===== config.mk =====
export PLATFORM = ihp-sg13g2
export DESIGN_NAME = leaf_router_n_flat
export DESIGN_NICKNAME = d
export VERILOG_FILES = /design/src/rtl/noc_pkg.sv /design/src/rtl/leaf_router_n_if.sv /design/src/rtl/noc_sync_fifo.sv /design/src/rtl/leaf_router_n.sv /design/src/flat_wrapper.sv
export SDC_FILE = /design/constraint.sdc
export NUM_CORES = 1
export LEC_CHECK = 0
export BUFFER_PORTS_ARGS = -buffer_cell sg13g2_buf_1
export CORE_UTILIZATION = 64
export DETAILED_ROUTE_END_ITERATION = 12
export PLACE_DENSITY = 0.88
export SLEW_MARGIN = 40
export SYNTH_ARGS = -nofsm -noshare
export SYNTH_HDL_FRONTEND = slang
export SYNTH_SLANG_ARGS = --single-unit

===== constraint.sdc =====
create_clock -name clk -period 5.2 [get_ports clk]
set_input_delay 0.78 -clock clk [delete_from_list [all_inputs] [get_ports clk]]
set_output_delay 0.78 -clock clk [all_outputs]
set_load 0.02 [all_outputs]

===== src/rtl/noc_pkg.sv =====
// Shared NoC definitions: default flit geometry and destination-field extraction.
package noc_pkg;

   localparam int unsigned DEF_DWIDTH = 16;
   localparam int unsigned DEF_ADDR_W = 6;
   localparam int unsigned MAX_DWIDTH = 64;

   typedef logic [MAX_DWIDTH-1:0] flit_wide_t;

   // Flit is zero-extended to MAX_DWIDTH; the result holds dest in its low addr_w bits.
   function automatic flit_wide_t dest_field(input flit_wide_t  flit,
                                             input int unsigned dwidth,
                                             input int unsigned addr_w);
      flit_wide_t mask;
      mask = (flit_wide_t'(1) << addr_w) - flit_wide_t'(1);
      return (flit >> (dwidth - addr_w)) & mask;
   endfunction

endpackage


===== src/rtl/leaf_router_n_if.sv =====
// Valid/ready bundle for the leaf router: local NI port plus flattened spine ports.
interface leaf_router_n_if #(
   parameter int unsigned DWIDTH     = 16,
   parameter int unsigned NUM_SPINES = 4
);
   logic [DWIDTH-1:0]            local_in_data;
   logic                         local_in_valid;
   logic                         local_in_ready;
   logic [DWIDTH-1:0]            local_out_data;
   logic                         local_out_valid;
   logic                         local_out_ready;
   logic [NUM_SPINES*DWIDTH-1:0] spine_in_data;
   logic [NUM_SPINES-1:0]        spine_in_valid;
   logic [NUM_SPINES-1:0]        spine_in_ready;
   logic [NUM_SPINES*DWIDTH-1:0] spine_out_data;
   logic [NUM_SPINES-1:0]        spine_out_valid;
   logic [NUM_SPINES-1:0]        spine_out_ready;

   modport slave (
      input  local_in_data, local_in_valid, local_out_ready,
      input  spine_in_data, spine_in_valid, spine_out_ready,
      output local_in_ready, local_out_data, local_out_valid,
      output spine_in_ready, spine_out_data, spine_out_valid
   );

   modport master (
      output local_in_data, local_in_valid, local_out_ready,
      output spine_in_data, spine_in_valid, spine_out_ready,
      input  local_in_ready, local_out_data, local_out_valid,
      input  spine_in_ready, spine_out_data, spine_out_valid
   );
endinterface


===== src/rtl/noc_sync_fifo.sv =====
// Synchronous FIFO with combinational head (no write-to-read bypass) and occupancy count.
module noc_sync_fifo
   import noc_pkg::*;
#(
   parameter  int unsigned DWIDTH     = DEF_DWIDTH,
   parameter  int unsigned FIFO_DEPTH = 4,
   localparam int unsigned AW         = $clog2(FIFO_DEPTH),
   localparam int unsigned CW         = AW + 1
) (
   input  logic              clk,
   input  logic              reset,
   input  logic              push,
   input  logic [DWIDTH-1:0] push_data,
   input  logic              pop,
   output logic [DWIDTH-1:0] pop_data,
   output logic              full,
   output logic              empty,
   output logic [CW-1:0]     count
);
   logic [DWIDTH-1:0] mem [FIFO_DEPTH];
   logic [AW-1:0]     wr_ptr, rd_ptr;
   logic              do_push, do_pop;

   always_comb begin
      full     = (count == CW'(FIFO_DEPTH));
      empty    = (count == '0);
      pop_data = mem[rd_ptr];
      do_push  = push && !full;
      do_pop   = pop && !empty;
   end

   // Pointers are exactly AW bits wide, so wrap modulo FIFO_DEPTH is free.
   always_ff @(posedge clk) begin
      if (reset) begin
         wr_ptr <= '0;
         rd_ptr <= '0;
         count  <= '0;
      end else begin
         if (do_push) begin
            mem[wr_ptr] <= push_data;
            wr_ptr      <= wr_ptr + AW'(1);
         end
         if (do_pop) begin
            rd_ptr <= rd_ptr + AW'(1);
         end
         count <= count + CW'(do_push) - CW'(do_pop);
      end
   end
endmodule


===== src/rtl/leaf_router_n.sv =====
// Leaf router: local flits fan out to spines by dest low bits; spine flits for this
// leaf share local_out via round-robin; misrouted flits are dropped and counted.
module leaf_router_n
   import noc_pkg::*;
#(
   parameter  int unsigned DWIDTH     = DEF_DWIDTH,
   parameter  int unsigned NUM_SPINES = 4,
   parameter  int unsigned FIFO_DEPTH = 4,
   parameter  int unsigned ADDR_W     = DEF_ADDR_W,
   parameter  int unsigned ROUTER_ID  = 4,
   localparam int unsigned SW         = $clog2(NUM_SPINES)
) (
   input  logic           clk,
   input  logic           reset,
   leaf_router_n_if.slave bus,
   output logic [15:0]    drop_count,
   output logic [SW-1:0]  grant_idx
);
   localparam int unsigned NF = NUM_SPINES + 1;
   localparam int unsigned CW = $clog2(FIFO_DEPTH) + 1;

   // FIFO slot 0 is the local input; slot k+1 is spine k.
   logic [DWIDTH-1:0]     f_in_data [NF];
   logic [DWIDTH-1:0]     f_head    [NF];
   logic [CW-1:0]         f_count   [NF];
   logic [NF-1:0]         f_in_valid, f_push, f_pop, f_full, f_empty, f_ready;

   logic [DWIDTH-1:0]     lo_data, g_data;
   logic [DWIDTH-1:0]     so_data [NUM_SPINES];
   logic                  lo_valid, lo_ok, gnt, l_drop, l_go;
   logic [NUM_SPINES-1:0] so_valid, so_load, s_elig, s_drop;
   logic [SW-1:0]         rr_ptr, gnt_k, cand, l_tgt;
   logic [4:0]            n_drop;
   logic [16:0]           drop_sum;
   flit_wide_t            l_dest, s_dest;

   always_comb begin
      f_in_data[0]  = bus.local_in_data;
      f_in_valid[0] = bus.local_in_valid;
      for (int unsigned k = 0; k < NUM_SPINES; k++) begin
         f_in_data[k+1]  = bus.spine_in_data[k*DWIDTH +: DWIDTH];
         f_in_valid[k+1] = bus.spine_in_valid[k];
      end
   end

   // Ready is held low for the whole reset cycle, then tracks occupancy.
   always_comb begin
      for (int unsigned i = 0; i < NF; i++) begin
         f_ready[i] = !reset && (f_count[i] != CW'(FIFO_DEPTH));
         f_push[i]  = f_in_valid[i] && !f_full[i];
      end
      bus.local_in_ready = f_ready[0];
      bus.spine_in_ready = f_ready[NF-1:1];
   end

   for (genvar i = 0; i < NF; i++) begin : g_fifo
      noc_sync_fifo #(
         .DWIDTH     (DWIDTH),
         .FIFO_DEPTH (FIFO_DEPTH)
      ) u_fifo (
         .clk       (clk),
         .reset     (reset),
         .push      (f_push[i]),
         .push_data (f_in_data[i]),
         .pop       (f_pop[i]),
         .pop_data  (f_head[i]),
         .full      (f_full[i]),
         .empty     (f_empty[i]),
         .count     (f_count[i])
      );
   end

   always_comb begin
      l_dest  = dest_field(flit_wide_t'(f_head[0]), DWIDTH, ADDR_W);
      l_tgt   = l_dest[SW-1:0];
      l_drop  = !f_empty[0] && (l_dest == flit_wide_t'(ROUTER_ID));
      l_go    = !f_empty[0] && !l_drop
                && (!so_valid[l_tgt] || bus.spine_out_ready[l_tgt]);
      so_load = '0;
      so_load[l_tgt] = l_go;

      s_dest = '0;
      s_elig = '0;
      s_drop = '0;
      for (int unsigned k = 0; k < NUM_SPINES; k++) begin
         s_dest    = dest_field(flit_wide_t'(f_head[k+1]), DWIDTH, ADDR_W);
         s_elig[k] = !f_empty[k+1] && (s_dest == flit_wide_t'(ROUTER_ID));
         s_drop[k] = !f_empty[k+1] && (s_dest != flit_wide_t'(ROUTER_ID));
      end

      // First eligible spine scanning upward from rr_ptr, wrapping on SW bits.
      lo_ok = !lo_valid || bus.local_out_ready;
      gnt   = 1'b0;
      gnt_k = '0;
      cand  = '0;
      for (int unsigned off = 0; off < NUM_SPINES; off++) begin
         cand = rr_ptr + SW'(off);
         if (lo_ok && !gnt && s_elig[cand]) begin
            gnt   = 1'b1;
            gnt_k = cand;
         end
      end

      g_data   = '0;
      f_pop[0] = l_drop || l_go;
      n_drop   = 5'(l_drop);
      for (int unsigned k = 0; k < NUM_SPINES; k++) begin
         f_pop[k+1] = s_drop[k] || (gnt && gnt_k == SW'(k));
         if (gnt && gnt_k == SW'(k)) g_data = f_head[k+1];
         n_drop = n_drop + 5'(s_drop[k]);
      end
      drop_sum = {1'b0, drop_count} + 17'(n_drop);
   end

   always_ff @(posedge clk) begin
      if (reset) begin
         lo_data    <= '0;
         lo_valid   <= 1'b0;
         so_valid   <= '0;
         rr_ptr     <= '0;
         grant_idx  <= '0;
         drop_count <= '0;
         for (int unsigned k = 0; k < NUM_SPINES; k++) so_data[k] <= '0;
      end else begin
         if (gnt) begin
            lo_data   <= g_data;
            lo_valid  <= 1'b1;
            rr_ptr    <= gnt_k + SW'(1);
            grant_idx <= gnt_k;
         end else if (bus.local_out_ready) begin
            lo_valid <= 1'b0;
         end
         for (int unsigned k = 0; k < NUM_SPINES; k++) begin
            if (so_load[k]) begin
               so_data[k]  <= f_head[0];
               so_valid[k] <= 1'b1;
            end else if (bus.spine_out_ready[k]) begin
               so_valid[k] <= 1'b0;
            end
         end
         drop_count <= drop_sum[16] ? '1 : drop_sum[15:0];
      end
   end

   always_comb begin
      bus.local_out_data  = lo_data;
      bus.local_out_valid = lo_valid;
      bus.spine_out_valid = so_valid;
      bus.spine_out_data  = '0;
      for (int unsigned k = 0; k < NUM_SPINES; k++) begin
         bus.spine_out_data[k*DWIDTH +: DWIDTH] = so_data[k];
      end
   end
endmodule

===== src/flat_wrapper.sv =====
// flat-port wrapper written by rule: the top's interface ports become plain ports
module leaf_router_n_flat import noc_pkg::*;
#(
   parameter  int unsigned DWIDTH     = DEF_DWIDTH,
   parameter  int unsigned NUM_SPINES = 4,
   parameter  int unsigned FIFO_DEPTH = 4,
   parameter  int unsigned ADDR_W     = DEF_ADDR_W,
   parameter  int unsigned ROUTER_ID  = 4,
   localparam int unsigned SW         = $clog2(NUM_SPINES)
)
  (clk, reset, drop_count, grant_idx, bus_local_in_data, bus_local_in_valid, bus_local_out_ready, bus_spine_in_data, bus_spine_in_valid, bus_spine_out_ready, bus_local_in_ready, bus_local_out_data, bus_local_out_valid, bus_spine_in_ready, bus_spine_out_data, bus_spine_out_valid);
  leaf_router_n_if #(.DWIDTH(DWIDTH), .NUM_SPINES(NUM_SPINES)) bus_i ();
  input  logic clk;
  input  logic reset;
  output logic [15:0] drop_count;
  output logic [SW-1:0] grant_idx;
  input wire logic [$bits(bus_i.local_in_data)-1:0] bus_local_in_data;
  input wire logic [$bits(bus_i.local_in_valid)-1:0] bus_local_in_valid;
  input wire logic [$bits(bus_i.local_out_ready)-1:0] bus_local_out_ready;
  input wire logic [$bits(bus_i.spine_in_data)-1:0] bus_spine_in_data;
  input wire logic [$bits(bus_i.spine_in_valid)-1:0] bus_spine_in_valid;
  input wire logic [$bits(bus_i.spine_out_ready)-1:0] bus_spine_out_ready;
  output wire logic [$bits(bus_i.local_in_ready)-1:0] bus_local_in_ready;
  output wire logic [$bits(bus_i.local_out_data)-1:0] bus_local_out_data;
  output wire logic [$bits(bus_i.local_out_valid)-1:0] bus_local_out_valid;
  output wire logic [$bits(bus_i.spine_in_ready)-1:0] bus_spine_in_ready;
  output wire logic [$bits(bus_i.spine_out_data)-1:0] bus_spine_out_data;
  output wire logic [$bits(bus_i.spine_out_valid)-1:0] bus_spine_out_valid;
  assign bus_i.local_in_data = bus_local_in_data;
  assign bus_i.local_in_valid = bus_local_in_valid;
  assign bus_i.local_out_ready = bus_local_out_ready;
  assign bus_i.spine_in_data = bus_spine_in_data;
  assign bus_i.spine_in_valid = bus_spine_in_valid;
  assign bus_i.spine_out_ready = bus_spine_out_ready;
  assign bus_local_in_ready = bus_i.local_in_ready;
  assign bus_local_out_data = bus_i.local_out_data;
  assign bus_local_out_valid = bus_i.local_out_valid;
  assign bus_spine_in_ready = bus_i.spine_in_ready;
  assign bus_spine_out_data = bus_i.spine_out_data;
  assign bus_spine_out_valid = bus_i.spine_out_valid;
  leaf_router_n #(.DWIDTH(DWIDTH), .NUM_SPINES(NUM_SPINES), .FIFO_DEPTH(FIFO_DEPTH), .ADDR_W(ADDR_W), .ROUTER_ID(ROUTER_ID)) u_core (.clk(clk), .reset(reset), .bus(bus_i), .drop_count(drop_count), .grant_idx(grant_idx));
endmodule

* Word level (Yosys, flattened, before mapping)
Memories as Yosys holds them, arrays and structs flattened. A register that Yosys moved wholly into a read port is not among the register bits.
Index checks and enable logic that the tools add are counted.
** Operators by class
- Multipliers :: 0
- Bitwise logic cells :: 5
- $lt $le $gt $ge :: 6
- Add/sub/neg operators :: 29
- Divide/modulo/power cells :: 0
- Mux-type cells :: 80
- Equal/unequal tests :: 22
- Shift operators :: 0
- Reductions and logical operators :: 78
** Operator list (number)
- 16-bit 2-to-1 mux :: 9
- 1-bit 2-to-1 mux :: 50
- 1-bit logical AND :: 43
- 6-bit by 3-bit == test with 1-bit output, second input constant :: 5
- 2-bit 2-to-1 mux :: 14
- 2-bit by 1-bit adder with 2-bit output, second input constant :: 12
- 6-bit by 3-bit != test with 1-bit output, second input constant :: 4
- 16-bit by 5-bit adder with 17-bit output :: 1
- 1-bit zero test :: 17
- 3-bit by 1-bit adder with 3-bit output :: 5
- 5-bit by 1-bit adder with 5-bit output :: 3
- 3-bit == test, second input constant :: 5
- 3-bit zero test :: 5
- 2-bit by 3-bit less-than comparator with 1-bit output, second input constant :: 5
- 3-bit != test, second input constant :: 5
- 3-bit by 1-bit subtractor with 3-bit output :: 5
- 1-bit binary-select mux with 2-bit select :: 6
- 2-bit nonzero test :: 5
- 1-bit logical OR :: 7
- 2-bit adder, second input constant :: 2
- 4-bit bitwise AND :: 1
- 2-bit == test, second input constant :: 2
- 1-bit OR :: 4
- 1-bit by 1-bit adder with 2-bit output :: 1
- other kinds (4) :: 4
** Storage, ports and cells
- ROM bits :: 0
- RAM bits :: 384
- Word-level logic and storage cells :: 250
- Input bits :: 92
- Memories :: 6
- Output and inout port bits :: 108
- Flip-flop bits (word level) :: 76
- Bits in latches :: 0
** Memories
- u_core.g_fifo[0].u_fifo.mem :: words 4, width 16, read ports 1, clocked after memory_dff 1, write ports 1, line noc_sync_fifo.sv:20 : logic [DWIDTH-1:0] mem [FIFO_DEPTH];
- u_core.g_fifo[1].u_fifo.mem :: words 4, width 16, read ports 1, clocked after memory_dff 1, write ports 1, line noc_sync_fifo.sv:20
- u_core.g_fifo[2].u_fifo.mem :: words 4, width 16, read ports 1, clocked after memory_dff 1, write ports 1, line noc_sync_fifo.sv:20
- u_core.g_fifo[3].u_fifo.mem :: words 4, width 16, read ports 1, clocked after memory_dff 1, write ports 1, line noc_sync_fifo.sv:20
- u_core.g_fifo[4].u_fifo.mem :: words 4, width 16, read ports 1, clocked after memory_dff 1, write ports 1, line noc_sync_fifo.sv:20
- u_core.so_data :: words 4, width 16, read ports 4, clocked after memory_dff 0, write ports 4, line leaf_router_n.sv:29 : logic [DWIDTH-1:0] so_data [NUM_SPINES];

* Logic depth before layout (Yosys ltp)
- Word-level depth :: 25
- Gate-level depth with buffers :: 19
- Depth with buffers taken out :: 11

* By module
Synthesis repeated with hierarchy kept, for this count alone.
** Unflattened totals
- Cell total of the unflattened synthesis :: 1736
- Area total of the unflattened synthesis :: 40453.6 sq um
** Modules (own cells, without submodules)
- noc_sync_fifo :: times used 5, area an instance 6003.8 sq um, cells each 210, sequential area each 3576.2 sq um
- leaf_router_n :: times used 1, area an instance 10434.3 sq um, cells each 686, sequential area each 4898.9 sq um

* Worst setup path after synthesis
OpenSTA, ideal clock, no wires.
- Path kind :: input port to output port
- Start :: input reset
- End :: output bus_local_in_ready
- Arrival time :: 1.510 ns
- Cell stages on the path :: 5
- Buffers on the path :: 4
- Required time :: 4.420 ns
- Path slack :: 2.910 ns
- Cell sequence :: buf_1 > buf_1 > buf_1 > buf_1 > nor2_1
** On the way
- Longest elaborated chain between the ends :: 2
** RTL lines
- start, declared :: line flat_wrapper.sv:14 : input logic reset;
- 1-bit zero test :: line leaf_router_n.sv:49 : f_ready[i] = !reset && (f_count[i] != CW'(FIFO_DEPTH));
- 1-bit logical AND :: line leaf_router_n.sv:49
- end, declared :: line flat_wrapper.sv:23 : output wire logic [$bits(bus_i.local_in_ready)-1:0] bus_local_in_ready;
Every way passes these cells.

==> metrics.cfg <==
[status]
status = complete, but fails checks
failed_checks = max-fanout violations

[power_and_ir_drop]
p_sw_share_pct = 24.1
p_leak_nw = 1230
power_density_nw_per_um2 = 288
irDropWorstVdd_mv = 2.97
internal_power_mw = 10.3
power_switching_mw = 3.27
power_frac_seq_pct = 51.8
pwr-share-clk_pct = 24.8
combPwrFrac_pct = 23.3

[worst_hold_path]
whs_path_depth = 1
holdCritPathClass = reg2reg

[clocking]
root_buffer = buf_8
clock_sinks = 465
cts_resized = 0
clk_latency_ns = 0.39
cts_buffer_depth = 3
cts.hold.buffers_added = 0
htreeDepth = 4
postCtsSetupBuffers = 0
tritoncts.num_buffers = 76
clk_pin_slew_worst_paths_ns = 0.02
cts_tree = done

[synthesis]
syn_avg_cell_area_sq_um = 22.7
synth_most_common_cell = dfrbpq_1
synth-seq-cells = 465
yosysWarningCount = 1
synthTopCellsByCount = dfrbpq_1, mux2_1, nand2_1, buf_1, a21oi_1
synth_top_area_cell = dfrbpq_1
yosys-top-cells-area = dfrbpq_1, mux2_1, mux4_1, nand2_1, buf_1
yosysUniqueCellTypes = 42
seq_area_frac_synth_pct = 57.6
synth_top_flop_cell = dfrbpq_1
synth_area_sq_um = 39500
netlist.area_leader.share_pct = 57.6
syn_inst = 1742

[floorplanning]
die_w_um = 284
fp.dieArea_sq_um = 80400
die_h_um = 284
num_rows = 65
initial_core_util_pct = 64.8
nWellTaps = 0
core_sq_um = 61000
ios = 200

[critical_path]
cp_top_family = buffers and inverters
crit_end = u_core.drop_count[7]$_SDFF_PP0_
cp_cell_sequence = buf_1 > buf_1 > mux4_1 > nor2b_2 > and4_1 > or3_1 > nand4_1 > mux2_2 > a221oi_1 > a21oi_2 > buf_1 > and3_1 > nor3_1
worst_r2r_endpoint = u_core.drop_count[7]$_SDFF_PP0_
worstSetupPathType = reg2reg
path_common_cell = buf_1
crit_buf_inv = 3
worstSetupStartpointType = flip-flop
worst-path-stages = 13
slowest_stage = buf_1
arrival_ns = 3.75
required_ns = 5.45
reg2regPathDepth = 13
cpPeakStageDelay_ns = 0.42
cp_max_fo = 8
end_kind = flip-flop
reg2reg_slack_ns = 1.70

[job]
cap_viol_max_count = 0

[routing]
first_pass_iters = 5
vias_per_cell = 6.21
num_vias = 15000
drcViolationCount = 0
drt_iter0_drc = 1010
drt-metal2-wl_um = 43000
ant_nets = 0
drt-total-wl_um = 77900
wl_per_cell_um = 32.3
wl_metal3_um = 31600
dr_wl_metal4_um = 3310

[sta]
maxSlewHeadroom_pct = 69.5
fin_setup_tns_ns = 0
drv_fanout = 1
skew_ns = 0.00734
min_period_ns = 3.50
fmax_mhz = 286
finalCritPeriodShare_pct = 67.3
fin_hold_ws_ns = 0.270
tightest_slew_ns = 0.765
hold_viol_final = 0
finalSetupViolations = 0
finalMaxSlewViolations = 0
worst_slack_ns = 1.70
rsz0062_at_grt = false

[grt]
antenna_found_initial = 0
grt_usage_pct = 12.5
grt_overflow = 0
grt_max_degree = 17
grt_pass1_wl_um = 118000
grt_pass1_vias = 15500

[placed_design]
place_congestion = 0.515
post-place-ws_ns = 1.80
numPortBuffers = 194
dp.cells = 2330
dp_hpwl_um = 56900

[layout]
area_delta_synth_final_pct = 19.3
nets = 2500
final_cell_count_no_fill = 2413
num-fill-cells = 2148
drive_gt1_share_pct = 5.06
multiInputGateArea_sq_um = 14900
ff_latch_area_sq_um = 22800
diodes = 0

stage by stage:
stage	area, sq um	util, %	power [mW]
finish	47200	77.4	13.6
global route	47200	77.4	14.0
CTS	47200	77.4	13.6
detailed placement	43500	71.3	10.1
global placement	43500	71.3	9.94
floorplan	42900	-	9.40
cells by family (layout without fill, tap and decap cells):
logic type / after synthesis / in the layout / share of synthesized area [%]
simple gates: 442 / 442 / 10.3
xor+xnor: 36 / 36 / 1.32
flops: 465 / 465 / 57.6
compound gates: 180 / 180 / 4.68
mux: 404 / 404 / 21.5
other cells: 2 / 470 / 0.0367
buf+inv: 213 / 416 / 4.55
power groups by stage:
stage | Clock (mW) | Sequential, mW | Combinational, mW
after detailed placement | 0 | 7.05 | 3.07
after floorplan | 0 | 6.92 | 2.49
after CTS | 3.37 | 7.04 | 3.15
final | 3.38 | 7.04 | 3.17
after global placement | 0 | 6.98 | 2.95
after global routing | 3.50 | 7.12 | 3.43
per-layer routing:
metal | part of all wire, % | track usage, %
Metal2 | 55 | 32.8
Metal3 | 41 | 17.9
Metal4 | 4.2 | 0.855
Metal5 | 0.074 | 0
cell type report:
class | instances | area share (%)
tie | 470 | 7.23
clock inverter | 1 | 0.0115
clock buffer | 82 | 7.84
sequential | 465 | 48.3
timing repair buffer | 294 | 4.52
multi-input combinational | 1062 | 31.7
inverter | 39 | 0.450
sequential cells by signal (all words and copies together), names as in the netlist, named ones only:
register,cells
u_core.grant_idx,2
u_core.so_data,64
u_core.rr_ptr,2
u_core.g_fifo.u_fifo.wr_ptr,10
u_core.g_fifo.u_fifo.mem,320
u_core.bus.local_out_valid,1
u_core.g_fifo.u_fifo.rd_ptr,10
u_core.drop_count,16
u_core.bus.spine_out_valid,4
u_core.g_fifo.u_fifo.count,15
u_core.bus.local_out_data,11
worst min-delay path by stage:
stage	to	startpoint	slack [ns]
floorplan	u_core.g_fifo[1].u_fifo.mem[0][15]$_DFFE_PP_	u_core.g_fifo[1].u_fifo.mem[0][15]$_DFFE_PP_	0.28
global placement	u_core.so_data[0][11]$_SDFFCE_PN0P_	u_core.so_data[0][11]$_SDFFCE_PN0P_	0.26
detailed placement	u_core.so_data[0][10]$_SDFFCE_PN0P_	u_core.so_data[0][10]$_SDFFCE_PN0P_	0.26
CTS	u_core.so_data[0][10]$_SDFFCE_PN0P_	u_core.so_data[0][10]$_SDFFCE_PN0P_	0.27
global route	u_core.so_data[0][11]$_SDFFCE_PN0P_	u_core.so_data[0][11]$_SDFFCE_PN0P_	0.28
finish	u_core.so_data[0][10]$_SDFFCE_PN0P_	u_core.so_data[0][10]$_SDFFCE_PN0P_	0.27
cells in the final DEF (no fill, tap or decap), types with 14 or more instances in the layout:
cell type / n
nor2b_1: 25
mux2_1: 345
nand2b_1: 20
and2_1: 30
mux4_1: 58
buf_16: 81
inv_1: 40
a221oi_1: 18
o21ai_1: 31
nand3_1: 30
nand2_1: 129
nor2_1: 69
and3_1: 18
tiehi: 465
dfrbpq_1: 465
xnor2_1: 29
a22oi_1: 14
buf_1: 294
nor3_1: 30
a21oi_1: 98
nand4_1: 23
No activity file was read; power rests on OpenSTA's default activity.
